===== src/rtl/load_align_unit_pkg.sv =====
// -----------------------------------------------------------------------------
// types -- shared definitions for the load path.
//
// Contents:
//   rv32_memop  : memory operation encoding (load and store entries)
//   lau_state   : state encoding of the load_align_unit control FSM
//   memop_size  : access size in bytes of a load memop for a given bus width
// -----------------------------------------------------------------------------
package types;

    typedef enum logic [3:0] {
        MEMOP_BYTE   = 4'd0,
        MEMOP_HWORD  = 4'd1,
        MEMOP_WORD   = 4'd2,
        MEMOP_DWORD  = 4'd3,
        MEMOP_UBYTE  = 4'd4,
        MEMOP_UHWORD = 4'd5,
        MEMOP_UWORD  = 4'd6,
        MEMOP_SB     = 4'd7,
        MEMOP_SH     = 4'd8,
        MEMOP_SW     = 4'd9,
        MEMOP_SD     = 4'd10,
        MEMOP_NONE   = 4'd11
    } rv32_memop;

    typedef enum logic [2:0] {
        LAU_IDLE  = 3'd0,
        LAU_REQ0  = 3'd1,
        LAU_WAIT0 = 3'd2,
        LAU_REQ1  = 3'd3,
        LAU_WAIT1 = 3'd4,
        LAU_RESP  = 3'd5
    } lau_state;

    // dword only exists on a 64-bit bus, where it equals the bus width; on a
    // 32-bit bus it degrades to a full-width load like any unknown memop.
    function automatic logic [3:0] memop_size(rv32_memop op, logic [3:0] nbytes);
        case (op)
            MEMOP_BYTE,  MEMOP_UBYTE:  memop_size = 4'd1;
            MEMOP_HWORD, MEMOP_UHWORD: memop_size = 4'd2;
            MEMOP_WORD,  MEMOP_UWORD:  memop_size = 4'd4;
            default:                   memop_size = nbytes;
        endcase
    endfunction

endpackage


===== src/rtl/load_align_unit_extract.sv =====
// -----------------------------------------------------------------------------
// load_extract -- combinational byte extraction and sign/zero extension.
//
// Ports:
//   i_hi    [DATA_W-1:0] : upper bus word (only relevant for crossing accesses)
//   i_lo    [DATA_W-1:0] : lower bus word
//   i_off   [OFF_W-1:0]  : byte offset of the access within i_lo
//   i_memop rv32_memop   : load type selecting size and extension
//   o_data  [DATA_W-1:0] : extracted and extended result
// -----------------------------------------------------------------------------
module load_extract
    import types::*;
#(
    parameter int DATA_W = 32
) (
    input  logic [DATA_W-1:0]             i_hi,
    input  logic [DATA_W-1:0]             i_lo,
    input  logic [$clog2(DATA_W/8)-1:0]   i_off,
    input  rv32_memop                     i_memop,
    output logic [DATA_W-1:0]             o_data
);

    // Window of the concatenated pair starting at the addressed byte. Bytes
    // of i_hi only land in this window when the access runs past i_lo.
    logic [DATA_W-1:0] win;

    assign win = DATA_W'({i_hi, i_lo} >> {i_off, 3'b000});

    // Casting a signed slice up to DATA_W performs the sign extension.
    always_comb begin
        case (i_memop)
            MEMOP_BYTE:   o_data = DATA_W'($signed(win[7:0]));
            MEMOP_UBYTE:  o_data = DATA_W'(win[7:0]);
            MEMOP_HWORD:  o_data = DATA_W'($signed(win[15:0]));
            MEMOP_UHWORD: o_data = DATA_W'(win[15:0]);
            MEMOP_WORD:   o_data = DATA_W'($signed(win[31:0]));
            MEMOP_UWORD:  o_data = DATA_W'(win[31:0]);
            default:      o_data = win;
        endcase
    end

endmodule


===== src/rtl/load_align_unit.sv =====
// -----------------------------------------------------------------------------
// load_align_unit -- handshaked load alignment between the data-memory port
// and register write-back. One request in flight; a load that crosses a bus
// word is fetched as two aligned beats and merged.
//
// Configuration macro: MISALIGNED_SPLIT_EN
//   defined   : crossing loads complete in two beats, o_rsp_fault tied 0
//   undefined : crossing loads issue no beat and respond with o_rsp_fault=1,
//               data 0; o_rsp_split tied 0
//
// Ports:
//   i_clk, i_rst                     : clock, async active-high reset
//   i_req_valid/o_req_ready          : request handshake
//   i_req_addr, i_req_memop          : byte address and load type
//   o_mem_valid/i_mem_ready          : aligned read request handshake
//   o_mem_addr                       : aligned read address
//   i_mem_rvalid, i_mem_rdata        : read data return
//   o_rsp_valid/i_rsp_ready          : response handshake
//   o_rsp_data                       : extended load result
//   o_rsp_split, o_rsp_fault         : two-beat access / crossing rejected
// -----------------------------------------------------------------------------
module load_align_unit
    import types::*;
#(
    parameter int DATA_W = 32
) (
    input  logic              i_clk,
    input  logic              i_rst,
    input  logic              i_req_valid,
    output logic              o_req_ready,
    input  logic [31:0]       i_req_addr,
    input  rv32_memop         i_req_memop,
    output logic              o_mem_valid,
    input  logic              i_mem_ready,
    output logic [31:0]       o_mem_addr,
    input  logic              i_mem_rvalid,
    input  logic [DATA_W-1:0] i_mem_rdata,
    output logic              o_rsp_valid,
    input  logic              i_rsp_ready,
    output logic [DATA_W-1:0] o_rsp_data,
    output logic              o_rsp_split,
    output logic              o_rsp_fault
);

    localparam int BYTES = DATA_W / 8;
    localparam int OFF_W = $clog2(BYTES);

    lau_state          state_q, state_d;
    logic [31:0]       addr_q;
    rv32_memop         memop_q;
    logic              cross_q;
    logic [DATA_W-1:0] lo_q;
    logic [DATA_W-1:0] hi_w;
    logic [DATA_W-1:0] ext_data;
    logic [31:0]       aligned_addr;
    logic [3:0]        req_size;
    logic [4:0]        req_end;
    logic              req_cross;
    logic              accept;

    assign req_size     = memop_size(i_req_memop, 4'(BYTES));
    assign req_end      = 5'(i_req_addr[OFF_W-1:0]) + 5'(req_size);
    assign req_cross    = req_end > 5'(BYTES);
    assign accept       = o_req_ready & i_req_valid;
    assign aligned_addr = {addr_q[31:OFF_W], {OFF_W{1'b0}}};

    // NOTE: every output and state_d is given a default before the case so no
    // path leaves a variable unassigned and no latch is inferred.
    always_comb begin
        state_d     = state_q;
        o_req_ready = 1'b0;
        o_mem_valid = 1'b0;
        o_mem_addr  = '0;
        o_rsp_valid = 1'b0;
        case (state_q)
            LAU_IDLE: begin
                o_req_ready = ~i_rst;
                if (i_req_valid) begin
`ifdef MISALIGNED_SPLIT_EN
                    state_d = LAU_REQ0;
`else
                    state_d = req_cross ? LAU_RESP : LAU_REQ0;
`endif
                end
            end
            LAU_REQ0: begin
                o_mem_valid = 1'b1;
                o_mem_addr  = aligned_addr;
                if (i_mem_ready) state_d = LAU_WAIT0;
            end
            LAU_WAIT0: begin
`ifdef MISALIGNED_SPLIT_EN
                if (i_mem_rvalid) state_d = cross_q ? LAU_REQ1 : LAU_RESP;
`else
                if (i_mem_rvalid) state_d = LAU_RESP;
`endif
            end
`ifdef MISALIGNED_SPLIT_EN
            LAU_REQ1: begin
                o_mem_valid = 1'b1;
                o_mem_addr  = aligned_addr + 32'(BYTES);  // wraps mod 2^32
                if (i_mem_ready) state_d = LAU_WAIT1;
            end
            LAU_WAIT1: begin
                if (i_mem_rvalid) state_d = LAU_RESP;
            end
`endif
            LAU_RESP: begin
                o_rsp_valid = 1'b1;
                if (i_rsp_ready) state_d = LAU_IDLE;
            end
            default: state_d = LAU_IDLE;
        endcase
    end

    // NOTE: sequential state uses non-blocking assignments so every register
    // samples pre-edge values regardless of process ordering.
    always_ff @(posedge i_clk or posedge i_rst) begin
        if (i_rst) begin
            state_q <= LAU_IDLE;
            addr_q  <= '0;
            memop_q <= MEMOP_NONE;
            cross_q <= 1'b0;
        end else begin
            state_q <= state_d;
            if (accept) begin
                addr_q  <= i_req_addr;
                memop_q <= i_req_memop;
                cross_q <= req_cross;
            end
        end
    end

    // NOTE: the data words carry no reset; they are only observed in RESP,
    // which is always preceded by the capture that fills them.
    always_ff @(posedge i_clk) begin
        if (state_q == LAU_WAIT0 && i_mem_rvalid) lo_q <= i_mem_rdata;
    end

`ifdef MISALIGNED_SPLIT_EN
    logic [DATA_W-1:0] hi_q;

    always_ff @(posedge i_clk) begin
        if (state_q == LAU_WAIT1 && i_mem_rvalid) hi_q <= i_mem_rdata;
    end

    assign hi_w        = hi_q;
    assign o_rsp_fault = 1'b0;
    assign o_rsp_split = (state_q == LAU_RESP) & cross_q;
`else
    // Without splitting, any crossing access that reaches RESP is a fault.
    assign hi_w        = '0;
    assign o_rsp_fault = (state_q == LAU_RESP) & cross_q;
    assign o_rsp_split = 1'b0;
`endif

    load_extract #(
        .DATA_W (DATA_W)
    ) u_extract (
        .i_hi    (hi_w),
        .i_lo    (lo_q),
        .i_off   (addr_q[OFF_W-1:0]),
        .i_memop (memop_q),
        .o_data  (ext_data)
    );

    assign o_rsp_data = (o_rsp_valid && !o_rsp_fault) ? ext_data : '0;

endmodule

===== config.mk =====
export PLATFORM = ihp-sg13g2
export DESIGN_NAME = load_align_unit
export DESIGN_NICKNAME = d
export VERILOG_FILES = /design/src/rtl/load_align_unit_pkg.sv /design/src/rtl/load_align_unit_extract.sv /design/src/rtl/load_align_unit.sv
export SDC_FILE = /design/constraint.sdc
export NUM_CORES = 1
export LEC_CHECK = 0
export ABC_AREA = 1
export CORE_MARGIN = 25
export CORE_UTILIZATION = 40
export DETAILED_ROUTE_END_ITERATION = 10
export DONT_BUFFER_PORTS = 1
export HOLD_SLACK_MARGIN = 0.1
export PLACE_DENSITY_LB_ADDON = 0.12
export REMOVE_ABC_BUFFERS = 1
export SLEW_MARGIN = 20
export SYNTH_ARGS = -nofsm -noshare
export SYNTH_HDL_FRONTEND = slang
export SYNTH_SLANG_ARGS = --single-unit

===== constraint.sdc =====
create_clock -name i_clk -period 4.38 [get_ports i_clk]
set_clock_uncertainty 0.2 [all_clocks]
set_input_delay 1.314 -clock i_clk [delete_from_list [all_inputs] [get_ports i_clk]]
set_output_delay 1.314 -clock i_clk [all_outputs]
set_load 0.005 [all_outputs]

Word level (Yosys, flattened, before mapping)
Index checks and enable logic that the tools add are counted.
{ "classes": {"n_shift": 1, "eq_ne": 13, "order_cmp": 1, "reduce_logical": 9, "n_mux": 13, "bitwise_logic": 3, "addsub": 1} }
{ "ops": {"columns": ["cell", "n"], "rows": [
  ["32-bit case mux with 4 select lines", 1],
  ["32-bit 2-to-1 mux", 2],
  ["32-bit by 5-bit >> shifter with 32-bit output", 1],
  ["4-bit by 3-bit equality test with 1-bit output, second input constant", 4],
  ["3-bit 2-to-1 mux", 5],
  ["3-bit case mux with 4 select lines", 1],
  ["4-bit by 1-bit equality test with 1-bit output, second input constant", 2],
  ["4-bit zero test", 2],
  ["2-bit != test, second input constant", 4],
  ["3-bit case mux with 2 select lines", 1],
  ["2-bit by 4-bit adder with 5-bit output", 1],
  ["5-bit by 3-bit > comparator with 1-bit output, second input constant", 1],
  ["4-bit AND reduction", 1],
  ["2-bit OR reduction", 2],
  ["3-bit by 1-bit equality test with 1-bit output, second input constant", 1],
  ["3-bit by 2-bit equality test with 1-bit output, second input constant", 1],
  ["3-bit equality test, second input constant", 1],
  ["3-bit zero test", 1],
  ["1-bit 2-to-1 mux", 3],
  ["1-bit AND", 2],
  ["1-bit logical AND", 2],
  ["1-bit zero test", 1],
  ["1-bit inverter", 1]
]} }
{ "word_totals": {"reg_bits": 72, "inputBits": 74, "output_inout_bits": 69, "elab_cells": 46} }

Depth between registers and ports, before layout
Gate-level depths: netlist of run 1.
{ "logic_depth": {"depth_word": 8, "mapped_depth": 10, "depth_no_buf": 7} }

Hierarchy
From an unflattened synthesis of run 1, not the netlist that was laid out.
{ "unflattened": {"cells_unflattened": 580, "hier_area_um2": 8075.6} }
{ "modules_own_cells": {"columns": ["module", "n_inst", "cells_each", "seq_area_each_um2", "area_per_inst_um2"], "rows": [
  ["load_align_unit", 1, 339, 3527.2, 5969.4],
  ["load_extract", 1, 241, 0.0, 2106.3]
]} }

Worst setup path before layout of run 1
Ideal clock, no wire load.
{ "synth_path": {"path_kind": "input -> output", "from": "input i_rst", "to": "output o_req_ready", "t_arrival_ns": 1.373, "path_slack_ns": 1.493, "n_path_buf": 0, "required_time_ns": 2.866, "path_stages": 1, "path_cell_list": "nor2_1"} }
{ "synth_between": {"elab_chain_len": 2} }
{ "synth_rtl": {"columns": ["item", "line", "source"], "rows": [
  ["start, declared", "load_align_unit.sv:28", "input logic i_rst,"],
  ["1-bit inverter", "load_align_unit.sv:77", "o_req_ready = ~i_rst;"],
  ["1-bit 2-to-1 mux", "load_align_unit.sv:75", "case (state_q)"],
  ["end, declared", "load_align_unit.sv:30", "output logic o_req_ready,"]
]} }
Every way passes these cells.

Worst setup path after layout of run 1
{ "layout_path": {"from": "register addr_q[0]", "to": "output o_rsp_data[14]"} }
{ "layout_between": {"elab_chain_len": 3} }
{ "layout_rtl": {"columns": ["item", "line", "source"], "rows": [
  ["start, declared", "load_align_unit.sv:49", "logic [31:0] addr_q;"],
  ["start signal, assigned", "load_align_unit.sv:127", "addr_q <= i_req_addr;"],
  ["32-bit by 5-bit >> shifter with 32-bit output", "load_align_unit_extract.sv:27", "assign win = DATA_W'({i_hi, i_lo} >> {i_off, 3'b000});"],
  ["32-bit case mux with 4 select lines", "load_align_unit_extract.sv:31", "case (i_memop)"],
  ["32-bit 2-to-1 mux", "load_align_unit.sv:167", "assign o_rsp_data = (o_rsp_valid && !o_rsp_fault) ? ext_data : '0;"],
  ["end, declared", "load_align_unit.sv:40", "output logic [DATA_W-1:0] o_rsp_data,"]
]} }
Every way passes these cells.

==> results.cfg, run 1 <==
[setup_path]
critPathArrivalTime_ns = 1.64
crit_family = buffers and inverters
crit_chain = buf_1, inv_8, buf_1, buf_1, nand2_1, a21oi_1, o21ai_1, a21oi_1
worstRegToRegCells = 7
crit_fanout = 7
start_kind = register
r2r_start = state_q[2]
path_buf_inv = 4
slowest_stage = dfrbpq_1
reg2reg_slack_ns = 2.62
slowest_delay_ns = 0.23
crit_end = o_rsp_data[14]
cp-startpoint = addr_q[0]
critPathKind = register to primary output
worst-path-stages = 8
worst_setup_path_end_kind = primary output
r2r-end = addr_q[4]
required_ns = 2.87
critPathMostFrequentCell = buf_1

[sta]
drv_fanout = 1
post-route-period-util_pct = 71.9
slew_headroom_pct = 82.4
max_freq_mhz = 317
rsz0062_at_grt = false
slew_violations = 0
finalSetupTns_ns = 0
finalWorstSetupSlack_ns = 1.23
hold_violations = 0
tightest_slew_ns = 0.440
period_needed_ns = 3.15
whs_ns = 0.0993
setup_viol = 0

[grt]
grt_max_degree = 17
top_usage_layer = Metal2
metal2_usage_pct = 14.4
grt_pass1_vias = 3111
grt.overflow.total = 0
antenna_found_initial = 0
grtUsagemetal3_pct = 11.0
grt_pass1_wl_mm = 22.8
gr-usage-metal4_pct = 0
grt.total_usage_pct = 6.25

[layout]
diodes = 0
fillCellCount = 1103
instances_no_fill = 513
postLayoutCellArea_um2 = 7870
utilization_pct = 44.3
areaGrowthSynthToFinish_pct = 8.02
final_nets = 581
drive_gt1_share_pct = 9.36

[logic_synthesis]
synth_top_area_share_pct = 48.4
ys_seq_elements = 72
synth_cells = 446
yosysTopAreaCell = dfrbpq_1
ys.flop_type = dfrbpq_1
yosys.cell_count.top_type = dfrbpq_1
ys_warn_count = 1
syn_area_um2 = 7280
synth.distinct_cells = 26
synth_area_leaders = dfrbpq_1, mux2_1, o21ai_1
postSynthAreaPerCell_um2 = 16.3
ys_seq_area_share_pct = 48.4
netlist_top_cells_count = dfrbpq_1, nand2_1, o21ai_1

[clock_tree]
clk_latency_ns = 0.33
cts_inserted_buffers = 17
htree_levels = 4
clk_pin_slew_ns = 0.03
cts_resized = 0
clkSinkCount = 72
cts_root_buf = buf_4
cts_buffer_depth = 2
cts_tree = built
holdBufCountCts = 0
cts_setup_buffers = 0

[outcome]
violations = max-fanout violations
status = complete, but fails checks

[detailed_routing]
viasPerCell = 5.68
dr.pass1.iters = 4
antenna_left = 0
dr.first_iter.drc_count = 100
routed_wl_mm = 15.8
wl_per_cell_um = 30.7
vias = 2916
route.detailed.drc = 0

[die]
io_pins = 143
die_h_um = 185
die_w_um = 185
dieArea_um2 = 34200
taps = 0
num_rows = 35
core_um2 = 17800
floorplan.initialDensity_pct = 41.0

[placement]
dp_cells = 488
place_ws_ns = 1.46
portBuffers = 0
dp_hpwl_mm = 13.0
placed_area_um2 = 7430
gp_congestion = 0.543

[power_and_ir_drop]
leakagePower_nw = 653
ir_drop_v = 0.00290
power_density_nw_per_um2 = 351
total_power_mw = 2.76

[hold_path]
worst_hold_path_type = register to register

[flow_run]
drv_cap = 0
## worst min path at each step
stage / start / endpoint / slack, ns / cells after the start
after floorplan: addr_q[10] / addr_q[10] / 0.08 / 2
after global placement: addr_q[17] / addr_q[17] / 0.09 / 2
after detailed placement: addr_q[17] / addr_q[17] / 0.09 / 2
after CTS: addr_q[31] / addr_q[31] / 0.10 / 2
after global routing: addr_q[30] / addr_q[30] / 0.11 / 2
final: addr_q[30] / addr_q[30] / 0.1 / 2
## routing by layer
layer / wire length (um) / vias to the layer above / share of wire, %
Metal4: 55 / 0 / 0.35
Metal3: 7650 / 18 / 49
Metal2: 8050 / 1310 / 51
Metal1: - / 1588 / -
Metal5: 0 / - / 0
## flip-flops by register name, indices dropped and copies added, names as in the netlist
name	cells
state_q	3
lo_q	32
cross_q	1
memop_q	4
addr_q	32
## where the power goes
group	internal, mW	switching (mW)
logic	0.393	0.468
registers	1.33	0.109
clock network	0.280	0.186
total	2.00	0.763
## worst register-to-register path: stages (launching register included)
cell and delay, ns:
dfrbpq_1 0.20, nor2_2 0.10, nand2_1 0.12, nor3_2 0.23, buf_1 0.23, buf_1 0.20
buf_1 0.19, mux2_1 0.19
## cells in the final DEF, fill, tap and decap left out
cell type,instances
tielo,3
a21oi_1,28
tiehi,32
nor2b_2,20
buf_8,16
and3_1,1
dfrbpq_1,72
buf_4,1
o21ai_1,53
nand3b_1,2
inv_8,2
nor3_2,3
inv_1,47
nor2b_1,17
a21oi_2,1
nand2_2,4
nand2_1,55
nand3_1,8
nor3_1,1
nand2b_1,17
buf_1,40
nor2_2,1
nor2_1,40
mux2_1,49
## kinds of logic after synthesis
group	count (synthesis)	share of synthesized area, %
AND/OR/NAND/NOR	169	20.2
AO/OA/AOI/OAI	82	10.3
flip-flops	72	48.4
buffers and inverters	72	8.64
multiplexers	49	12.2
other	2	0.199
## final cells by class
class	count	area, um2	area share, %
Tie cell	35	254	3.23
Timing Repair Buffer	40	290	3.69
Clock buffer	17	392	4.98
Multi-Input combinational cell	300	3110	39.6
Sequential cell	72	3530	44.8
Inverter	41	249	3.16
Clock inverter	8	43.5	0.553
Note: power is estimated with default switching activity, not from simulation.
==> inputs of run 2 (changes only) <==
==> constraint.sdc (replaced) <==
create_clock -name i_clk -period 2.8 [get_ports i_clk]
set_clock_uncertainty 0.2 [all_clocks]
set_input_delay 0.84 -clock i_clk [delete_from_list [all_inputs] [get_ports i_clk]]
set_output_delay 0.84 -clock i_clk [all_outputs]
set_load 0.005 [all_outputs]
==> results.cfg, run 2 (synthesis gave the netlist of run 1 again) <==
[placement]
dp_hpwl_mm = 13.3
portBuffers = 0
dp_cells = 491
place_ws_ns = 0.556
gp_congestion = 0.553

[power_and_ir_drop]
p_seq_share_pct = 52.3
power_frac_clock_pct = 16.9
power_density_nw_per_um2 = 549
p_switching_mw = 1.20
comb_power_share_pct = 30.8
ir_drop_v = 0.00894
leakagePower_nw = 654
p_int_mw = 3.13
p_sw_share_pct = 27.7

[layout]
diodes = 0
final_cell_mix = dfrbpq_1, nand2_1, o21ai_1
utilization_pct = 44.4
final_nets = 584
instances_no_fill = 516
areaGrowthSynthToFinish_pct = 8.32
drive_gt1_share_pct = 9.30
fillCellCount = 1078
top_regs = addr_q: 32 flops, lo_q: 32 flops, memop_q: 4 flops
layout.cells.most_common = dfrbpq_1

[setup_path]
start_kind = register
critPathArrivalTime_ns = 1.53
crit_fanout = 8
worst_setup_path_end_kind = primary output
critPathKind = register to primary output
required_ns = 1.76

[sta]
slew_headroom_pct = 83.3
drv_fanout = 1
finalSetupTns_ns = 0
rsz0062_at_grt = false
finalWorstSetupSlack_ns = 0.230
max_freq_mhz = 389
period_needed_ns = 2.57
whs_ns = 0.102
setup_viol = 0
tightest_slew_ns = 0.419
hold_violations = 0
slew_violations = 0
post-route-period-util_pct = 91.8

[clock_tree]
htree_levels = 4
holdBufCountCts = 0
cts_tree = built
clkSinkCount = 72
cts_buffer_depth = 2
clk_latency_ns = 0.33
cts_root_buf = buf_4
cts_resized = 0
cts_inserted_buffers = 17
cts_setup_buffers = 0
clk_pin_slew_ns = 0.03

[detailed_routing]
dr_wl_metal3_mm = 7.95
dr.pass1.iters = 4
route.detailed.drc = 0
vias = 2946
metal2Wirelength_mm = 8.09
top_layer = Metal4
antenna_left = 0
wl_per_cell_um = 31.5
routed_wl_mm = 16.2
dr.first_iter.drc_count = 125
viasPerCell = 5.71
wl_metal4_um = 198

[outcome]
violations = max-fanout violations
status = complete, but fails checks

[grt]
grt_max_degree = 17
antenna_found_initial = 0
grt.overflow.total = 0
grt_pass1_wl_mm = 23.4
grt.total_usage_pct = 6.42
grt_pass1_vias = 3120

[die]
die_h_um = 185
num_rows = 35
floorplan.initialDensity_pct = 41.0
io_pins = 143
dieArea_um2 = 34200
core_um2 = 17800
die_w_um = 185
taps = 0

[flow_run]
drv_cap = 0

[hold_path]
worst_hold_path_type = register to register
==> run 2: cell count changes in the layout (fill, tap and decap cells not counted), sizes merged <==
| cell | previous run | this run |
|---|---|---|
| buf | 57 | 60 |
==> run 2: power by group through the flow <==
stage               clock, mW  sequential, mW  combinational, mW
floorplan                   0            2.24               1.02
global placement            0            2.28               1.33
detailed placement          0            2.28               1.35
CTS                     0.760            2.27               1.35
global route            0.806            2.31               1.50
finish                  0.731            2.26               1.34
==> run 2: final timing paths <==
path / from / end / slack [ns] / cells past startpoint
hold / removal: addr_q[11] / addr_q[11] / 0.10 / 2
hold reg to reg: addr_q[11] / addr_q[11] / 0.10 / 2
setup reg to reg: state_q[2] / addr_q[27] / 1.27 / 7
max in group asynchronous: i_rst / addr_q[13] / 1.32 / 3
setup / recovery: state_q[2] / o_rsp_data[8] / 0.23 / 6
min in group asynchronous: i_rst / state_q[1] / 0.54 / 1
==> run 2: metal layers <==
| layer | vias up | global-route usage [%] |
|---|---|---|
| Metal5 | - | 0 |
| Metal2 | 1308 | 14.9 |
| Metal4 | 0 | 0 |
| Metal3 | 43 | 11.2 |
| Metal1 | 1595 | - |
==> run 2: metrics by stage <==
stage                     total power [mW]  area [um2]
after detailed placement              3.63        7460
after global placement                3.61        7460
after global routing                  4.62        7890
final                                 4.33        7890
after CTS                             4.38        7890
after floorplan                       3.27        7140
==> run 2: area by class of cell <==
class | count | area [um2] | area share, %
clock inverters | 8 | 43.5 | 0.552
multi-input cells | 300 | 3110 | 39.5
flip-flops and latches | 72 | 3530 | 44.7
inverters | 41 | 249 | 3.15
repair buffers | 43 | 312 | 3.95
clock buffers | 17 | 392 | 4.97
tie cells | 35 | 254 | 3.22
==> run 2: worst max-delay path, cell delays in order (launching register included) <==
cell      delay (ns)
dfrbpq_1        0.21
inv_1           0.06
nor3_2          0.15
inv_1           0.07
nor2_1          0.24
inv_1           0.26
a21oi_1         0.21
==> inputs of run 3 (changes only) <==
--- a/config.mk
+++ b/config.mk
@@ -7,7 +7,7 @@
 export LEC_CHECK = 0
 export ABC_AREA = 1
 export CORE_MARGIN = 25
-export CORE_UTILIZATION = 40
+export CORE_UTILIZATION = 45
 export DETAILED_ROUTE_END_ITERATION = 10
 export DONT_BUFFER_PORTS = 1
 export HOLD_SLACK_MARGIN = 0.1
==> results.cfg, run 3 (synthesis gave the netlist of run 1 again) <==
[grt]
grt.total_usage_pct = 6.71
grt_pass1_wl_mm = 22.7
grt_pass1_vias = 3154
grt_max_degree = 17
grt.overflow.total = 0
antenna_found_initial = 0

[clock_tree]
htree_levels = 4
clkSinkCount = 72
cts_setup_buffers = 0
clk_latency_ns = 0.33
cts_root_buf = buf_4
clk_pin_slew_ns = 0.03
cts_tree = built
cts_inserted_buffers = 17
cts_buffer_depth = 2

[power_and_ir_drop]
leakagePower_nw = 529
power_density_nw_per_um2 = 548
ir_drop_v = 0.00689
p_switching_mw = 1.20
p_int_mw = 3.14
power_frac_clock_pct = 16.8
total_power_mw = 4.33
p_sw_share_pct = 27.6
comb_power_share_pct = 31.0
p_seq_share_pct = 52.2

[sta]
setup_viol = 0
post-route-period-util_pct = 92.2
period_needed_ns = 2.58
rsz0062_at_grt = false
slew_headroom_pct = 84.0
finalWorstSetupSlack_ns = 0.219
drv_fanout = 1
hold_violations = 0
max_freq_mhz = 387
finalSetupTns_ns = 0
slew_violations = 0
whs_ns = 0.101
tightest_slew_ns = 0.402

[placement]
gp_congestion = 0.558
place_ws_ns = 0.485
dp_hpwl_mm = 12.9
portBuffers = 0

[setup_path]
slowest_delay_ns = 0.27
critPathArrivalTime_ns = 1.54
crit_chain = buf_2, nand2_1, nand3_1, nand3_1, nand2_2, buf_1, nor2b_1, nor2b_1
worst_setup_path_end_kind = primary output
r2r_start = state_q[2]
crit_fanout = 8
required_ns = 1.76
slowest_stage = dfrbpq_1
start_kind = register
cp-startpoint = addr_q[0]
critPathKind = register to primary output

[outcome]
status = complete, but fails checks
violations = max-fanout violations

[detailed_routing]
wl_metal4_um = 98
routed_wl_mm = 15.6
dr.first_iter.drc_count = 122
wl_per_cell_um = 30.1
dr_wl_metal3_mm = 7.77
antenna_left = 0
viasPerCell = 5.80
route.detailed.drc = 0
metal2Wirelength_mm = 7.69
dr.pass1.iters = 4
vias = 2994

[die]
dieArea_um2 = 31400
core_um2 = 15800
die_w_um = 177
num_rows = 33
floorplan.initialDensity_pct = 46.1
io_pins = 143
die_h_um = 177
taps = 0

[layout]
areaGrowthSynthToFinish_pct = 8.54
diodes = 0
top_regs = addr_q: 32 flops, lo_q: 32 flops, memop_q: 4 flops
utilization_pct = 50.0
fillCellCount = 935
layout.cells.most_common = dfrbpq_1
final_nets = 584
final_cell_mix = dfrbpq_1, nand2_1, o21ai_1
drive_gt1_share_pct = 10.5

[flow_run]
drv_cap = 0

[hold_path]
worst_hold_path_type = register to register
min-delay-start = addr_q[15]
[run 3: routing by layer]
layer	share of wire, %	GRT usage (%)
Metal4	0.63	0
Metal2	49	15.3
Metal3	50	11.9
Metal5	0	0
[run 3: cell type report]
type / instances / area (um2) / share of cell area, %
repair buffers: 43 / 328 / 4.15
multi-input cells: 300 / 3110 / 39.4
clock buffers: 17 / 392 / 4.96
inverters: 41 / 249 / 3.14
flip-flops and latches: 72 / 3530 / 44.6
clock inverters: 8 / 43.5 / 0.551
tie cells: 35 / 254 / 3.21
[run 3: path summary, 6_finish.rpt]
check | end | slack, ns | depth (start not counted)
setup / recovery | o_rsp_data[19] | 0.22 | 8
hold / removal | addr_q[15] | 0.10 | 2
setup reg to reg | addr_q[31] | 1.24 | 7
hold reg to reg | addr_q[15] | 0.10 | 2
max in group asynchronous | addr_q[31] | 1.36 | 3
min in group asynchronous | state_q[2] | 0.57 | 1
[run 3: per-stage QoR]
stage	area (um2)	std cells
5_1_grt	7910	516
3_3_place_gp	7470	491
2_1_floorplan	7140	448
3_5_place_dp	7470	491
6_report	7910	516
4_1_cts	7910	516
[run 3: critical path: cells and delay by family, from the launching register on]
family        cells  cell delay (ns)
buf+inv           2             0.41
simple gates      6             0.52
flops             1             0.27
[run 3: power groups by stage]
stage                     combinational, mW  sequential (mW)  clock, mW
final                                  1.34             2.26      0.728
after detailed placement               1.34             2.28          0
after CTS                              1.35             2.27      0.749
after global routing                   1.51             2.31      0.794
after global placement                 1.33             2.27          0
after floorplan                        1.02             2.24          0
[run 3: repair_timing]
item	CTS	global route
hold buffers	0	0
resized for setup	0	1
setup endpoints to repair	0	2
